[config.mk]
export PLATFORM = asap7
export DESIGN_NAME = dpll_trail
export DESIGN_NICKNAME = d
export VERILOG_FILES = /design/src/rtl/dpll_trail_pkg.sv /design/src/rtl/dpll_trail_stack.sv /design/src/rtl/dpll_trail.sv
export SDC_FILE = /design/constraint.sdc
export NUM_CORES = 1
export LEC_CHECK = 0
export CORE_MARGIN = 2.5
export CORE_UTILIZATION = 50
export CORNER = BC
export CTS_BUF_LIST = BUFx4_ASAP7_75t_R BUFx8_ASAP7_75t_R
export DETAILED_ROUTE_END_ITERATION = 10
export DONT_BUFFER_PORTS = 1
export MAX_ROUTING_LAYER = M5
export PLACE_DENSITY_LB_ADDON = 0.15
export SLEW_MARGIN = 20
export SYNTH_ARGS = -nofsm -noshare
export SYNTH_HDL_FRONTEND = slang
export SYNTH_HIERARCHICAL = 1
export SYNTH_MINIMUM_KEEP_SIZE = 0
export SYNTH_SLANG_ARGS = --single-unit
[constraint.sdc]
# times in ps, capacitances in fF
create_clock -name clock -period 470 [get_ports clock]
set_input_delay 47 -clock clock [delete_from_list [all_inputs] [get_ports clock]]
set_output_delay 47 -clock clock [all_outputs]
set_load 1 [all_outputs]
[src/rtl/dpll_trail_pkg.sv]
// Shared types for the DPLL assignment trail: literal and trail-entry records
// plus the FSM state encoding used by dpll_trail.
package common;

    localparam int VAR_W   = 8;
    localparam int ENTRY_W = VAR_W + 3;

    typedef enum logic [1:0] {
        IDLE,
        POP,
        DONE
    } trail_state_t;

    typedef struct packed {
        logic [VAR_W-1:0] vidx;
        logic             val;
    } lit_t;

    // A literal as stored on the trail, extended with its decision/flip history.
    typedef struct packed {
        logic [VAR_W-1:0] vidx;
        logic             val;
        logic             dec;
        logic             flipped;
    } trail_entry_t;

    localparam trail_entry_t zero_trail_entry = '0;

endpackage

[src/rtl/dpll_trail_stack.sv]
// LIFO storage for trail entries with push, pop, in-place replace of the top
// entry and a combinational view of the current top.
module Stack_trail
    import common::*;
#(
    parameter int  DEPTH = 16,
    localparam int DW    = $clog2(DEPTH + 1)
) (
    input  logic               clock,
    input  logic               reset,
    input  logic               clear_i,
    input  logic               push_i,
    input  logic [ENTRY_W-1:0] push_entry_i,
    input  logic               pop_i,
    input  logic               replace_i,
    input  logic [ENTRY_W-1:0] replace_entry_i,
    output logic [ENTRY_W-1:0] front_o,
    output logic [DW-1:0]      count_o
);

    localparam int AW = (DEPTH > 1) ? $clog2(DEPTH) : 1;

    logic [ENTRY_W-1:0] mem_q [DEPTH];
    logic [DW-1:0]      count_q;
    logic [AW-1:0]      top_idx;
    logic [AW-1:0]      push_idx;
    logic               not_full;
    logic               not_empty;

    assign top_idx   = AW'(count_q - DW'(1));
    assign push_idx  = AW'(count_q);
    assign not_full  = (count_q != DW'(DEPTH));
    assign not_empty = (count_q != '0);

    always_ff @(posedge clock) begin
        if (reset || clear_i) begin
            count_q <= '0;
        end else if (push_i && not_full) begin
            count_q <= count_q + DW'(1);
        end else if (pop_i && not_empty) begin
            count_q <= count_q - DW'(1);
        end
    end

    // Entry storage carries no reset; the count alone defines which slots are live.
    always_ff @(posedge clock) begin
        if (push_i && not_full) begin
            mem_q[push_idx] <= push_entry_i;
        end else if (replace_i && not_empty) begin
            mem_q[top_idx] <= replace_entry_i;
        end
    end

    assign front_o = not_empty ? mem_q[top_idx] : zero_trail_entry;
    assign count_o = count_q;

endmodule

[src/rtl/dpll_trail.sv]
// DPLL assignment trail: records pushed literals, tracks the partial model and
// performs chronological backtracking by flipping the most recent open decision.
module dpll_trail
    import common::*;
#(
    parameter int  NUM_VARS = 16,
    parameter int  DEPTH    = NUM_VARS,
    parameter int  CNT_W    = 16,
    localparam int VW       = $clog2(NUM_VARS + 1),
    localparam int DW       = $clog2(DEPTH + 1)
) (
    input  logic                clock,
    input  logic                reset,
    input  logic                clear,
    input  logic                push,
    input  logic [VW-1:0]       push_var,
    input  logic                push_val,
    input  logic                push_dec,
    input  logic                backtrack,
    output logic                busy,
    output logic                bt_done,
    output logic                bt_found,
    output logic [VW-1:0]       bt_var,
    output logic                bt_val,
    output logic                unsat,
    output logic                full,
    output logic                err,
    output logic [DW-1:0]       depth,
    output logic [DW-1:0]       level,
    output logic [NUM_VARS-1:0] assigned,
    output logic [NUM_VARS-1:0] model,
    output logic [CNT_W-1:0]    conflicts
);

    trail_state_t         state_q;
    logic                 busy_q;
    logic                 bt_done_q;
    logic                 bt_found_q;
    logic [VW-1:0]        bt_var_q;
    logic                 bt_val_q;
    logic                 unsat_q;
    logic                 err_q;
    logic [DW-1:0]        level_q;
    logic [NUM_VARS-1:0]  assigned_q;
    logic [NUM_VARS-1:0]  model_q;
    logic [CNT_W-1:0]     conflicts_q;

    logic [DW-1:0]        depth_w;
    logic [ENTRY_W-1:0]   front_raw;
    trail_entry_t         front;
    trail_entry_t         push_entry;
    trail_entry_t         replace_entry;
    logic [NUM_VARS-1:0]  push_mask;
    logic [NUM_VARS-1:0]  front_mask;
    logic                 push_legal;
    logic                 st_pop;
    logic                 st_replace;
    logic                 trail_empty;

    assign front       = trail_entry_t'(front_raw);
    assign trail_empty = (depth_w == '0);
    assign full        = (depth_w == DW'(DEPTH));

    assign push_mask  = NUM_VARS'(1) << (push_var - VW'(1));
    assign front_mask = NUM_VARS'(1) << (VW'(front.vidx) - VW'(1));

    assign push_entry    = '{vidx: VAR_W'(push_var), val: push_val, dec: push_dec, flipped: 1'b0};
    assign replace_entry = '{vidx: front.vidx, val: ~front.val, dec: 1'b0, flipped: 1'b1};

    // A push is only taken in IDLE when it does not collide with a backtrack request.
    always_comb begin
        push_legal = push && (state_q == IDLE) && !backtrack && !full
                     && (push_var != '0) && (push_var <= VW'(NUM_VARS))
                     && ((assigned_q & push_mask) == '0);
        st_pop     = 1'b0;
        st_replace = 1'b0;
        if (state_q == POP && !trail_empty) begin
            if (front.dec && !front.flipped) begin
                st_replace = 1'b1;
            end else begin
                st_pop = 1'b1;
            end
        end
    end

    Stack_trail #(
        .DEPTH(DEPTH)
    ) u_stack (
        .clock          (clock),
        .reset          (reset),
        .clear_i        (clear),
        .push_i         (push_legal),
        .push_entry_i   (push_entry),
        .pop_i          (st_pop),
        .replace_i      (st_replace),
        .replace_entry_i(replace_entry),
        .front_o        (front_raw),
        .count_o        (depth_w)
    );

    always_ff @(posedge clock) begin
        if (reset) begin
            state_q     <= IDLE;
            busy_q      <= 1'b0;
            bt_done_q   <= 1'b0;
            bt_found_q  <= 1'b0;
            bt_var_q    <= '0;
            bt_val_q    <= 1'b0;
            unsat_q     <= 1'b0;
            err_q       <= 1'b0;
            level_q     <= '0;
            assigned_q  <= '0;
            model_q     <= '0;
            conflicts_q <= '0;
        end else if (clear) begin
            state_q     <= IDLE;
            busy_q      <= 1'b0;
            bt_done_q   <= 1'b0;
            unsat_q     <= 1'b0;
            err_q       <= 1'b0;
            level_q     <= '0;
            assigned_q  <= '0;
            model_q     <= '0;
            conflicts_q <= '0;
        end else begin
            bt_done_q <= 1'b0;
            if (push && !push_legal) begin
                err_q <= 1'b1;
            end
            case (state_q)
                IDLE: begin
                    if (push_legal) begin
                        assigned_q <= assigned_q | push_mask;
                        model_q    <= push_val ? (model_q | push_mask) : (model_q & ~push_mask);
                        if (push_dec) begin
                            level_q <= level_q + DW'(1);
                        end
                    end
                    if (backtrack) begin
                        if (conflicts_q != '1) begin
                            conflicts_q <= conflicts_q + CNT_W'(1);
                        end
                        busy_q  <= 1'b1;
                        state_q <= POP;
                    end
                end
                POP: begin
                    if (backtrack) begin
                        err_q <= 1'b1;
                    end
                    if (trail_empty) begin
                        bt_found_q <= 1'b0;
                        bt_var_q   <= '0;
                        bt_val_q   <= 1'b0;
                        unsat_q    <= 1'b1;
                        state_q    <= DONE;
                    end else if (st_replace) begin
                        model_q    <= front.val ? (model_q & ~front_mask) : (model_q | front_mask);
                        level_q    <= level_q - DW'(1);
                        bt_found_q <= 1'b1;
                        bt_var_q   <= VW'(front.vidx);
                        bt_val_q   <= ~front.val;
                        state_q    <= DONE;
                    end else begin
                        assigned_q <= assigned_q & ~front_mask;
                    end
                end
                DONE: begin
                    if (backtrack) begin
                        err_q <= 1'b1;
                    end
                    bt_done_q <= 1'b1;
                    busy_q    <= 1'b0;
                    state_q   <= IDLE;
                end
                default: begin
                    state_q <= IDLE;
                end
            endcase
        end
    end

    assign busy      = busy_q;
    assign bt_done   = bt_done_q;
    assign bt_found  = bt_found_q;
    assign bt_var    = bt_var_q;
    assign bt_val    = bt_val_q;
    assign unsat     = unsat_q;
    assign err       = err_q;
    assign depth     = depth_w;
    assign level     = level_q;
    assign assigned  = assigned_q;
    assign model     = model_q;
    assign conflicts = conflicts_q;

endmodule

# Word level (Yosys, flattened, before mapping)
# Memory sizes are Yosys's and may differ from the RTL's.
# Cells that the tools add are included.
[op_classes] bitwise=11 shift=2 n_lt_le_gt_ge=1 mux=46 n_eq_ne=12 n_reduce_logical=38 addsub=7
[ops] cell="16-bit two-way mux" count=8
[ops] cell="16-bit bitwise AND" count=4
[ops] cell="16-bit one-hot mux with 2 select lines" count=2
[ops] cell="16-bit bitwise OR" count=3
[ops] cell="5-bit two-way mux" count=8
[ops] cell="16-bit inverter" count=2
[ops] cell="1-bit by 5-bit left shift with 16-bit output (first input constant)" count=2
[ops] cell="11-bit two-way mux" count=2
[ops] cell="5-bit by 1-bit subtractor with 5-bit output (second input constant)" count=4
[ops] cell="1-bit two-way mux" count=19
[ops] cell="16-bit by 1-bit adder with 16-bit output (second input constant)" count=1
[ops] cell="16-bit zero test" count=1
[ops] cell="16-bit inequality test (second input constant)" count=1
[ops] cell="1-bit logical AND" count=12
[ops] cell="11-bit OR reduction" count=1
[ops] cell="5-bit by 1-bit adder with 5-bit output (second input constant)" count=2
[ops] cell="2-bit inequality test (second input constant)" count=5
[ops] cell="5-bit one-hot mux with 2 select lines" count=1
[ops] cell="5-bit nonzero test" count=2
[ops] cell="4-bit AND reduction" count=2
[ops] cell="2-bit nonzero test" count=4
[ops] cell="2-bit two-way mux" count=3
[ops] cell="2-bit AND reduction" count=3
[ops] cell="3-bit AND reduction" count=2
[ops] cell="other kinds (17)" count=23
[word_totals] reg_bits=71 n_memories=1 ramBits=176
[memory_table] name="u_stack.mem_q" words=16 width=11 read_ports=1 rd_clocked_by_memory_dff=0 write_ports=1 line_no="dpll_trail_stack.sv:23" source="logic [ENTRY_W-1:0] mem_q [DEPTH];"

# Logic depth before layout (Yosys ltp)
# Gate-level depths: netlist of run 1.
# An unclocked memory read counts as a cell.
[logic_depth] depth_word=13 mapped_depth=18 ltp_nobuf=14

# Modules after synthesis
# The synthesis of run 1 kept the hierarchy.
[modules_own_cells] mod="Stack_trail" area_per_inst_um2=131.934 cells_per_inst=964 instances=1
[modules_own_cells] mod="dpll_trail" area_per_inst_um2=65.420 cells_per_inst=584 instances=1

# Least setup slack after synthesis of run 1
# Ideal clock, no wire load.
[synth_path] path_kind="reg-to-reg" startpoint="register u_stack.count_q[0], in the netlist u_stack/count_o[0]" endpoint="memory u_stack/mem_q[12][5] in the netlist's numbering" t_required_ps=454.9 t_arrival_ps=441.7 path_buffers=6 path_stages_with_launch=18 slack_ps=13.2 path_cell_list="DFFHQNx1 -> BUFx3 -> BUFx2 -> NAND2x1 -> BUFx2 -> OA222x2 -> AOI21x1 -> AO21x1 -> OR4x1 -> INVx1 -> BUFx3 -> BUFx3 -> INVx1 -> OR4x1 -> AO221x1 -> BUFx2 -> NAND2x1 -> OA21x2"
[synth_lines] item="start, declared" line_no="dpll_trail_stack.sv:24" source="logic [DW-1:0] count_q;"
[synth_lines] item="start signal, assigned" line_no="dpll_trail_stack.sv:39" source="count_q <= count_q + DW'(1);"
[synth_lines] item="start signal, assigned" line_no="dpll_trail_stack.sv:41" source="count_q <= count_q - DW'(1);"
[synth_lines] item="end, declared" line_no="dpll_trail_stack.sv:23"

==> flow_summary.json, run 1 <==
{
  "rr_worst_depth": 13,
  "min_path_cells": 2,
  "yosysWarnings": 33,
  "drtIter0Drc": 284,
  "crit_family": "compound AO/OA/AOI/OAI gates",
  "syn_inst": 1337,
  "setup_ws_ps": 11.9,
  "cts_buffers": 17,
  "fill_cells": 1712,
  "routed_wl_um": 4210,
  "crit_path_start_kind": "register",
  "crit_chain": "AND3x1 -> XNOR2x2 -> AO221x1 -> AO21x1 -> AOI21x1 -> INVx1 -> OR4x1 -> INVx1 -> INVx1 -> OR3x1 -> AO21x1 -> NAND2x1 -> OA21x2",
  "ir_drop_v": 0.00312,
  "crit_fanout": 16,
  "io_buffers": 0,
  "hold_violations": 0,
  "num_antenna_cells": 0,
  "seq_power_share": 0.526,
  "drc_errors": 0,
  "rrSetupSlack_ps": 12,
  "maxCapViolCount": 0,
  "post-route-util": 0.525,
  "p_per_area_nw_per_um2": 7590,
  "layout_common_cells": "DFFHQNx1 (199), OA21x2 (148), NAND2x1 (147)",
  "grt_use_total": 0.119,
  "p_sw_frac": 0.277,
  "vias": 12200,
  "max_slew_margin": 0.261,
  "cts_root_buf": "BUFx4",
  "syn_avg_cell_area_um2": 0.125,
  "wire_per_inst_um": 2.94,
  "grt_max_degree": 79,
  "dpl.hpwl_um": 2920,
  "postCtsSetupBuffers": 0,
  "tns_ps": 0,
  "placed_cells": 1378,
  "p_leak_nw": 108,
  "area_growth_pct": 2.21,
  "firstDrtPassIters": 4,
  "grt_pass1_vias": 10600,
  "final_max_slew_viol_count": 0,
  "cts_tree": "built",
  "worstReg2RegEnd": "u_stack/mem_q[6][4]$_DFFE_PP_",
  "gp_congestion": 0.661,
  "syn-cell-area_um2": 167,
  "cts_htree_levels": 4,
  "max_clock_freq_mhz": 2180,
  "p_sw_w": 0.000358,
  "die_y_um": 23.3,
  "p_int_w": 0.000934,
  "boundaryPins": 82,
  "min_to": "state_q[0]$_SDFFE_PP0P_",
  "clkPwrFrac": 0.360,
  "worstPathRequired_ps": 523,
  "max-clock-path-buffers": 2,
  "final_cells": 1429,
  "die_w_um": 23.3,
  "overflow": 0,
  "r2r-start": "u_stack/count_o[1]$_SDFFE_PP0P_",
  "worstSetupEndpointType": "register",
  "critPathArrivalTime_ps": 511,
  "final.min_clock_period_ps": 458,
  "tightest_slew_ps": 236,
  "ant_nets": 0,
  "rsz0062_at_grt": "no",
  "post-place-ws_ps": 12.6,
  "nets": 1297,
  "cpMaxStageDelayCell": "DFFHQNx1",
  "p_total_w": 0.00129,
  "min_path_type": "in -> reg",
  "viasPerCell": 8.51,
  "drive_gt1_frac": 0.327,
  "clk_transition_reported_paths_ps": 16,
  "final_common_cell": "DFFHQNx1",
  "cts.sinks": 199,
  "die_area_um2": 541,
  "cp.buffers_inverters": 3,
  "p_comb_frac": 0.114,
  "period_share": 0.975,
  "core_area_um2": 324,
  "clkLatencyLatePin_ps": 63,
  "worstSetupPathType": "reg -> reg",
  "num_rows": 66,
  "outcome": "completed",
  "start_util": 0.514,
  "crit_top_cell": "INVx1",
  "grt_first_pass_wirelength_um": 6220,
  "fin_worst_skew_ps": 5.08,
  "setup_viol": 0,
  "hp-start": "backtrack",
  "crit_path_max_incr_delay_ps": 62
}
==> power groups by stage <==
stage | sequential [W] | combinational, W | clock, W
2_1_floorplan | 0.000697 | 0.000138 | 0
3_3_place_gp | 0.000700 | 0.000141 | 0
3_5_place_dp | 0.000700 | 0.000141 | 0
4_1_cts | 0.000680 | 0.000146 | 0.000469
5_1_grt | 0.000681 | 0.000153 | 0.000488
6_report | 0.000680 | 0.000147 | 0.000465
==> how the worst max path moves through the flow <==
stage,startpoint,end,slack [ps],cells past startpoint
2_1_floorplan,u_stack/count_o[1]$_SDFFE_PP0P_,u_stack/mem_q[12][5]$_DFFE_PP_,27,17
3_3_place_gp,u_stack/count_o[1]$_SDFFE_PP0P_,u_stack/mem_q[3][5]$_DFFE_PP_,16,13
3_5_place_dp,u_stack/count_o[1]$_SDFFE_PP0P_,u_stack/mem_q[7][1]$_DFFE_PP_,13,12
4_1_cts,u_stack/count_o[1]$_SDFFE_PP0P_,u_stack/mem_q[3][2]$_DFFE_PP_,15,13
5_1_grt,u_stack/count_o[1]$_SDFFE_PP0P_,u_stack/mem_q[6][4]$_DFFE_PP_,0.05,14
6_report,u_stack/count_o[1]$_SDFFE_PP0P_,u_stack/mem_q[6][4]$_DFFE_PP_,12,13
==> cell type report <==
cell class | instances | area [um^2] | share of cell area
Sequential cell | 199 | 58.0 | 0.341
Clock inverter | 12 | 2.33 | 0.0137
Inverter | 120 | 5.37 | 0.0315
Tap cell | 132 | 3.85 | 0.0226
Clock buffer | 20 | 3.28 | 0.0193
Timing Repair Buffer | 43 | 3.72 | 0.0218
Multi-Input combinational cell | 899 | 93.5 | 0.549
Tie cell | 4 | 0.175 | 0.00103
==> layer usage <==
metal,vias up,wire length [um],global-route usage
M1,4559,-,-
M2,6720,1630,0.207
M3,764,2040,0.186
M4,114,394,0.0252
M5,0,138,0.0245
M6,0,0,-
M7,-,0,-
==> flip-flops by register name, summed over array words and instances, names as in the netlist, 2 cells and up <==
name             cells
u_stack/mem_q      128
assigned            16
conflicts           16
model               16
bt_var               5
level                5
u_stack/count_o      5
state_q              2
==> repair_timing <==
item / 4_1_cts / 5_1_grt
hold endpoints to repair: 15 / 0
hold buffers: 19 / 0
setup endpoints to repair: 0 / 45
gates resized for setup: 0 / 10
==> stage by stage <==
step | hold WS [ps] | area [um^2]
global route | 2.44 | 170
floorplan | 39.0 | 167
CTS | 1.76 | 170
finish | 6.65 | 170
global placement | 41.5 | 163
detailed placement | 41.8 | 163
==> worst register-to-register path, delay by kind of cell, from the launching register on <==
kind | cells | stage delay, ps
AO/OA/AOI/OAI | 5 | 138
XOR/XNOR | 1 | 41
buffers and inverters | 3 | 72
flip-flops | 1 | 62
AND/OR/NAND/NOR | 4 | 136
Note: power is estimated with default switching activity, not from simulation.
==> inputs of run 2 (changes only) <==
--- a/config.mk
+++ b/config.mk
@@ -13,9 +13,8 @@
 export DONT_BUFFER_PORTS = 1
 export MAX_ROUTING_LAYER = M5
 export PLACE_DENSITY_LB_ADDON = 0.15
+export REMOVE_ABC_BUFFERS = 1
 export SLEW_MARGIN = 20
 export SYNTH_ARGS = -nofsm -noshare
 export SYNTH_HDL_FRONTEND = slang
-export SYNTH_HIERARCHICAL = 1
-export SYNTH_MINIMUM_KEEP_SIZE = 0
 export SYNTH_SLANG_ARGS = --single-unit
==> flow_summary.json, run 2 <==
{
  "overflow": 0,
  "ant_nets": 0,
  "synthArstFlopShare": 0,
  "wire_per_inst_um": 2.77,
  "die_w_um": 22.7,
  "routed_wl_um": 3750,
  "cts_tree": "built",
  "ys_top_cells_by_count": "DFFHQNx1 (199), NAND2x1 (170), INVx1 (146)",
  "core_area_um2": 305,
  "min_path_type": "in -> reg",
  "seq_power_share": 0.550,
  "vias": 11300,
  "cpMaxStageDelayCell": "OR4x1",
  "worstSetupPathType": "reg -> reg",
  "global_route.usage.m2": 0.199,
  "worstPathRequired_ps": 523,
  "drive_gt1_frac": 0.264,
  "synth_top_cell_area_share": 0.369,
  "yosysWarnings": 1,
  "crit_chain": "BUFx6f -> OR2x2 -> OA33x2 -> AND4x1 -> OR5x2 -> OAI21x1 -> BUFx3 -> AOI21x1 -> OR4x1 -> NAND2x1 -> OA21x2",
  "p_total_w": 0.00125,
  "p_per_area_nw_per_um2": 7870,
  "p_int_w": 0.000923,
  "synth_ff_type": "DFFHQNx1",
  "final.min_clock_period_ps": 410,
  "die_area_um2": 517,
  "period_share": 0.872,
  "largest_register": "u_stack.mem_q",
  "p_sw_w": 0.000328,
  "rsz0062_at_grt": "no",
  "num_rows": 64,
  "worstSetupEndpointType": "register",
  "syn_inst": 1270,
  "m4WireLength_um": 365,
  "start_util": 0.515,
  "clk_transition_reported_paths_ps": 15,
  "routed-wl-m3_um": 1790,
  "largest_register_ffs": 128,
  "maxCapViolCount": 0,
  "boundaryPins": 82,
  "area_growth_pct": 1.10,
  "grt_use_total": 0.112,
  "syn_avg_cell_area_um2": 0.124,
  "num_antenna_cells": 0,
  "fill_cells": 1641,
  "final_max_slew_viol_count": 0,
  "layout_common_cells": "DFFHQNx1 (199), NAND2x1 (170), INVx1 (146)",
  "outcome": "completed",
  "tightest_slew_ps": 157,
  "grt_first_pass_wirelength_um": 5570,
  "crit_path_start_kind": "register",
  "clkPwrFrac": 0.344,
  "max_slew_margin": 0.509,
  "final_common_cell": "DFFHQNx1",
  "hold_violations": 0,
  "syn-cell-area_um2": 157,
  "dpl.hpwl_um": 2710,
  "cts_root_buf": "BUFx4",
  "viasPerCell": 8.33,
  "wl_m2_um": 1500,
  "drc_errors": 0,
  "synth.largest_area_cell": "DFFHQNx1",
  "clkLatencyLatePin_ps": 63,
  "crit_fanout": 53,
  "p_comb_frac": 0.106,
  "synth.distinct_cells": 48,
  "cts_htree_levels": 4,
  "postCtsSetupBuffers": 0,
  "gr-max-usage-layer": "M2",
  "post-place-ws_ps": 69.4,
  "gr-usage-m4": 0.0272,
  "gp_congestion": 0.627,
  "die_y_um": 22.7,
  "grt_pass1_vias": 9637,
  "setup_viol": 0,
  "max_clock_freq_mhz": 2440,
  "max-clock-path-buffers": 2,
  "cts_buffers": 17,
  "crit_path_max_incr_delay_ps": 67,
  "netlist_top_cells_area": "DFFHQNx1 (37%), NAND2x1 (9.5%), OA21x2 (8.0%)",
  "setup_ws_ps": 60.3,
  "yosysMostFrequentCell": "DFFHQNx1",
  "grt_max_degree": 54,
  "yosysSeqAreaShare": 0.369,
  "fin_worst_skew_ps": 5.17,
  "ys_ff_latch": 199,
  "drtIter0Drc": 245,
  "critPathArrivalTime_ps": 463,
  "nets": 1230,
  "grt.m3_usage": 0.172,
  "p_leak_nw": 107,
  "io_buffers": 0,
  "firstDrtPassIters": 4,
  "ir_drop_v": 0.00296,
  "cts.sinks": 199,
  "p_sw_frac": 0.262
}
==> run 2: path summary, 6_finish.rpt <==
kind	depth (start not counted)	from	end	slack, ps
worst max-delay path	11	u_stack.count_o[1]$_SDFFE_PP0P_	u_stack.mem_q[6][6]$_DFFE_PP_	60
worst min-delay path	2	clear	bt_found$_SDFFE_PP0P_	5
worst max register to register	11	u_stack.count_o[1]$_SDFFE_PP0P_	u_stack.mem_q[6][6]$_DFFE_PP_	60
worst min register to register	1	unsat$_SDFFE_PP0P_	unsat$_SDFFE_PP0P_	37
==> run 2: critical path, delay by kind of cell (launching register included) <==
kind                   cells  cell delay, ps
AOI/OAI and AO/OA          4              81
buffers and inverters      2              68
DFF                        1              52
and+or+nand+nor            5             183
==> run 2: timing repair <==
item | in CTS | in global routing
endpoints found under the hold margin | 9 | 0
hold buffers | 5 | 0
resized for setup | 0 | 0
==> run 2: per-layer routing <==
metal | up-vias | part of all wire
M1 | 4247 | -
M2 | 6296 | 0.40
M3 | 667 | 0.48
M4 | 80 | 0.097
M5 | 0 | 0.023
M6 | 0 | 0
M7 | - | 0
==> run 2: through the flow <==
step | TNS [ps] | area (um^2) | instances | util | hold WS, ps
after detailed placement | 0 | 154 | 1320 | 0.505 | 36.8
after floorplan | -5533 | 149 | 1177 | - | 35.5
final | 0 | 159 | 1355 | 0.521 | 4.54
after global placement | 0 | 154 | 1320 | 0.505 | 36.6
after global routing | 0 | 159 | 1355 | 0.521 | 0.333
after CTS | 0 | 159 | 1355 | 0.521 | 1.45
==> run 2: final cells by class <==
class,count,area [um^2],area share
Multi-Input combinational cell,831,84.6,0.532
Timing Repair Buffer,20,1.74,0.0109
Sequential cell,199,58.0,0.365
Clock inverter,10,1.12,0.00706
Tap cell,128,3.73,0.0235
Inverter,147,6.44,0.0405
Clock buffer,20,3.28,0.0206
==> run 2: power by group through the flow <==
stage               clock, W  combinational [W]  sequential [W]
finish              0.000430           0.000133        0.000688
global route        0.000450           0.000138        0.000688
CTS                 0.000432           0.000132        0.000688
detailed placement         0           0.000130        0.000711
global placement           0           0.000130        0.000711
floorplan                  0           0.000110        0.000711
==> run 2: cell families after synthesis <==
family,Yosys count,synth area share
compound gates,366,0.261
xor+xnor,16,0.0163
fa+ha+maj,2,0.00260
buf+inv,240,0.0927
flops,199,0.369
simple gates,447,0.258
==> inputs of run 3 (changes only) <==
==> constraint.sdc (replaced) <==
# times in ps, capacitances in fF
create_clock -name clock -period 445 [get_ports clock]
set_input_delay 44.5 -clock clock [delete_from_list [all_inputs] [get_ports clock]]
set_output_delay 44.5 -clock clock [all_outputs]
set_load 1 [all_outputs]
==> flow_summary.json, run 3 (synthesized netlist as in run 2, its figures left out) <==
{
  "p_leak_nw": 108,
  "fill_cells": 1608,
  "m4WireLength_um": 372,
  "crit_fanout": 28,
  "postCtsSetupBuffers": 0,
  "worstReg2RegEnd": "u_stack.mem_q[4][4]$_DFFE_PP_",
  "overflow": 0,
  "whs_ps": 4.78,
  "tightest_slew_ps": 180,
  "rr_worst_depth": 11,
  "worstSetupEndpointType": "register",
  "outcome": "completed",
  "rrSetupSlack_ps": 47,
  "largest_register": "u_stack.mem_q",
  "final_common_cell": "DFFHQNx1",
  "boundaryPins": 82,
  "tns_ps": 0,
  "grt_pass1_vias": 9660,
  "min_path_type": "in -> reg",
  "clkLatencyLatePin_ps": 65,
  "largest_register_ffs": 128,
  "hold_buffers": 8,
  "start_util": 0.515,
  "drive_gt1_frac": 0.269,
  "stdcell_area_um2": 161,
  "startpoint": "u_stack.count_o[1]$_SDFFE_PP0P_",
  "hold_violations": 0,
  "dpl.hpwl_um": 2720,
  "wl_m2_um": 1520,
  "ir_drop_v": 0.00308,
  "area_growth_pct": 2.54,
  "grt_max_degree": 33,
  "routed-wl-m3_um": 1810,
  "cts_tree": "built",
  "die_y_um": 22.7,
  "rsz0062_at_grt": "no",
  "num_antenna_cells": 0,
  "crit_end": "u_stack.mem_q[4][4]$_DFFE_PP_",
  "die_area_um2": 517,
  "worstPathRequired_ps": 498,
  "cts_htree_levels": 4,
  "viasPerCell": 8.24,
  "core_area_um2": 305,
  "r2r-start": "u_stack.count_o[1]$_SDFFE_PP0P_",
  "grt_use_total": 0.113,
  "grt_first_pass_wirelength_um": 5630,
  "final_max_slew_viol_count": 0,
  "crit_path_start_kind": "register",
  "cts_root_buf": "BUFx4",
  "hp-start": "clear",
  "p_total_w": 0.00137,
  "vias": 11200,
  "cts-resized-gates": 0,
  "fin_worst_skew_ps": 6.60,
  "cts_buffers": 17,
  "critPathArrivalTime_ps": 451,
  "routed_wl_um": 3810,
  "p_per_area_nw_per_um2": 8520,
  "maxCapViolCount": 0,
  "final.min_clock_period_ps": 398,
  "wire_per_inst_um": 2.79,
  "nets": 1237,
  "die_w_um": 22.7,
  "num_rows": 64,
  "clk_transition_reported_paths_ps": 19,
  "period_share": 0.894,
  "firstDrtPassIters": 4,
  "gp_congestion": 0.624,
  "layout_common_cells": "DFFHQNx1 (199), NAND2x1 (170), INVx1 (146)",
  "worstSetupPathType": "reg -> reg",
  "cts.sinks": 199,
  "drc_errors": 0,
  "io_buffers": 0,
  "drtIter0Drc": 285,
  "max-clock-path-buffers": 2,
  "post_dp_cell_area_um2": 155,
  "setup_viol": 0,
  "ant_nets": 0,
  "max_slew_margin": 0.439,
  "max_clock_freq_mhz": 2510
}
## run 3: changes by cell type in the layout (fill, tap and decap cells not counted), moves of 2 or more
| cell | before | now |
|---|---|---|
| INVx2 | 3 | 1 |
| BUFx2 | 5 | 9 |
| BUFx4 | 3 | 1 |
| CKINVDCx6p67 | 1 | 3 |
| BUFx6f | 1 | 3 |
| CKINVDCx8 | 0 | 2 |
## run 3: final cells by class
class	count	area [um^2]	area share
Clock buffer	19	3.25	0.0202
Clock inverter	13	2.74	0.0170
Inverter	147	6.44	0.0400
Multi-Input combinational cell	831	84.6	0.525
Sequential cell	199	58.0	0.360
Tap cell	128	3.73	0.0232
Timing Repair Buffer	27	2.41	0.0149
## run 3: worst min path at each step
stage / slack (ps) / endpoint / depth (start not counted)
after floorplan: 36 / unsat$_SDFFE_PP0P_ / 1
after global placement: 37 / unsat$_SDFFE_PP0P_ / 1
after detailed placement: 37 / unsat$_SDFFE_PP0P_ / 1
after CTS: 0.5 / busy$_SDFFE_PP0P_ / 2
after global routing: 1 / model[12]$_SDFFE_PP0P_ / 3
final: 5 / model[12]$_SDFFE_PP0P_ / 3
## run 3: metrics by stage
stage | worst slack (ps) | util | std cells
floorplan | -80.1 | - | 1177
global placement | 58.1 | 0.507 | 1323
detailed placement | 54.3 | 0.507 | 1323
CTS | 54.5 | 0.528 | 1363
global route | 41.0 | 0.528 | 1364
finish | 47.1 | 0.528 | 1364
## run 3: routing by layer
metal | track usage | vias to the layer above | share of wire
M6 | - | 0 | 0
M5 | 0.0193 | 0 | 0.026
M1 | - | 4263 | -
M7 | - | - | 0
M2 | 0.203 | 6241 | 0.40
M4 | 0.0266 | 76 | 0.098
M3 | 0.174 | 663 | 0.48
## run 3: worst max-delay path, cell delays in order (launching register included)
cell	delay, ps
DFFHQNx1	50
BUFx6f	24
OR2x2	28
OA33x2	27
AND4x1	19
OR5x2	48
OAI21x1	27
BUFx6f	27
AOI21x1	13
OR4x1	68
NAND2x1	20
OA21x2	18
## run 3: where the power goes
group | switching (W) | internal (W)
logic | 0.0000815 | 0.0000605
registers | 0.0000152 | 0.000709
clock network | 0.000289 | 0.000217
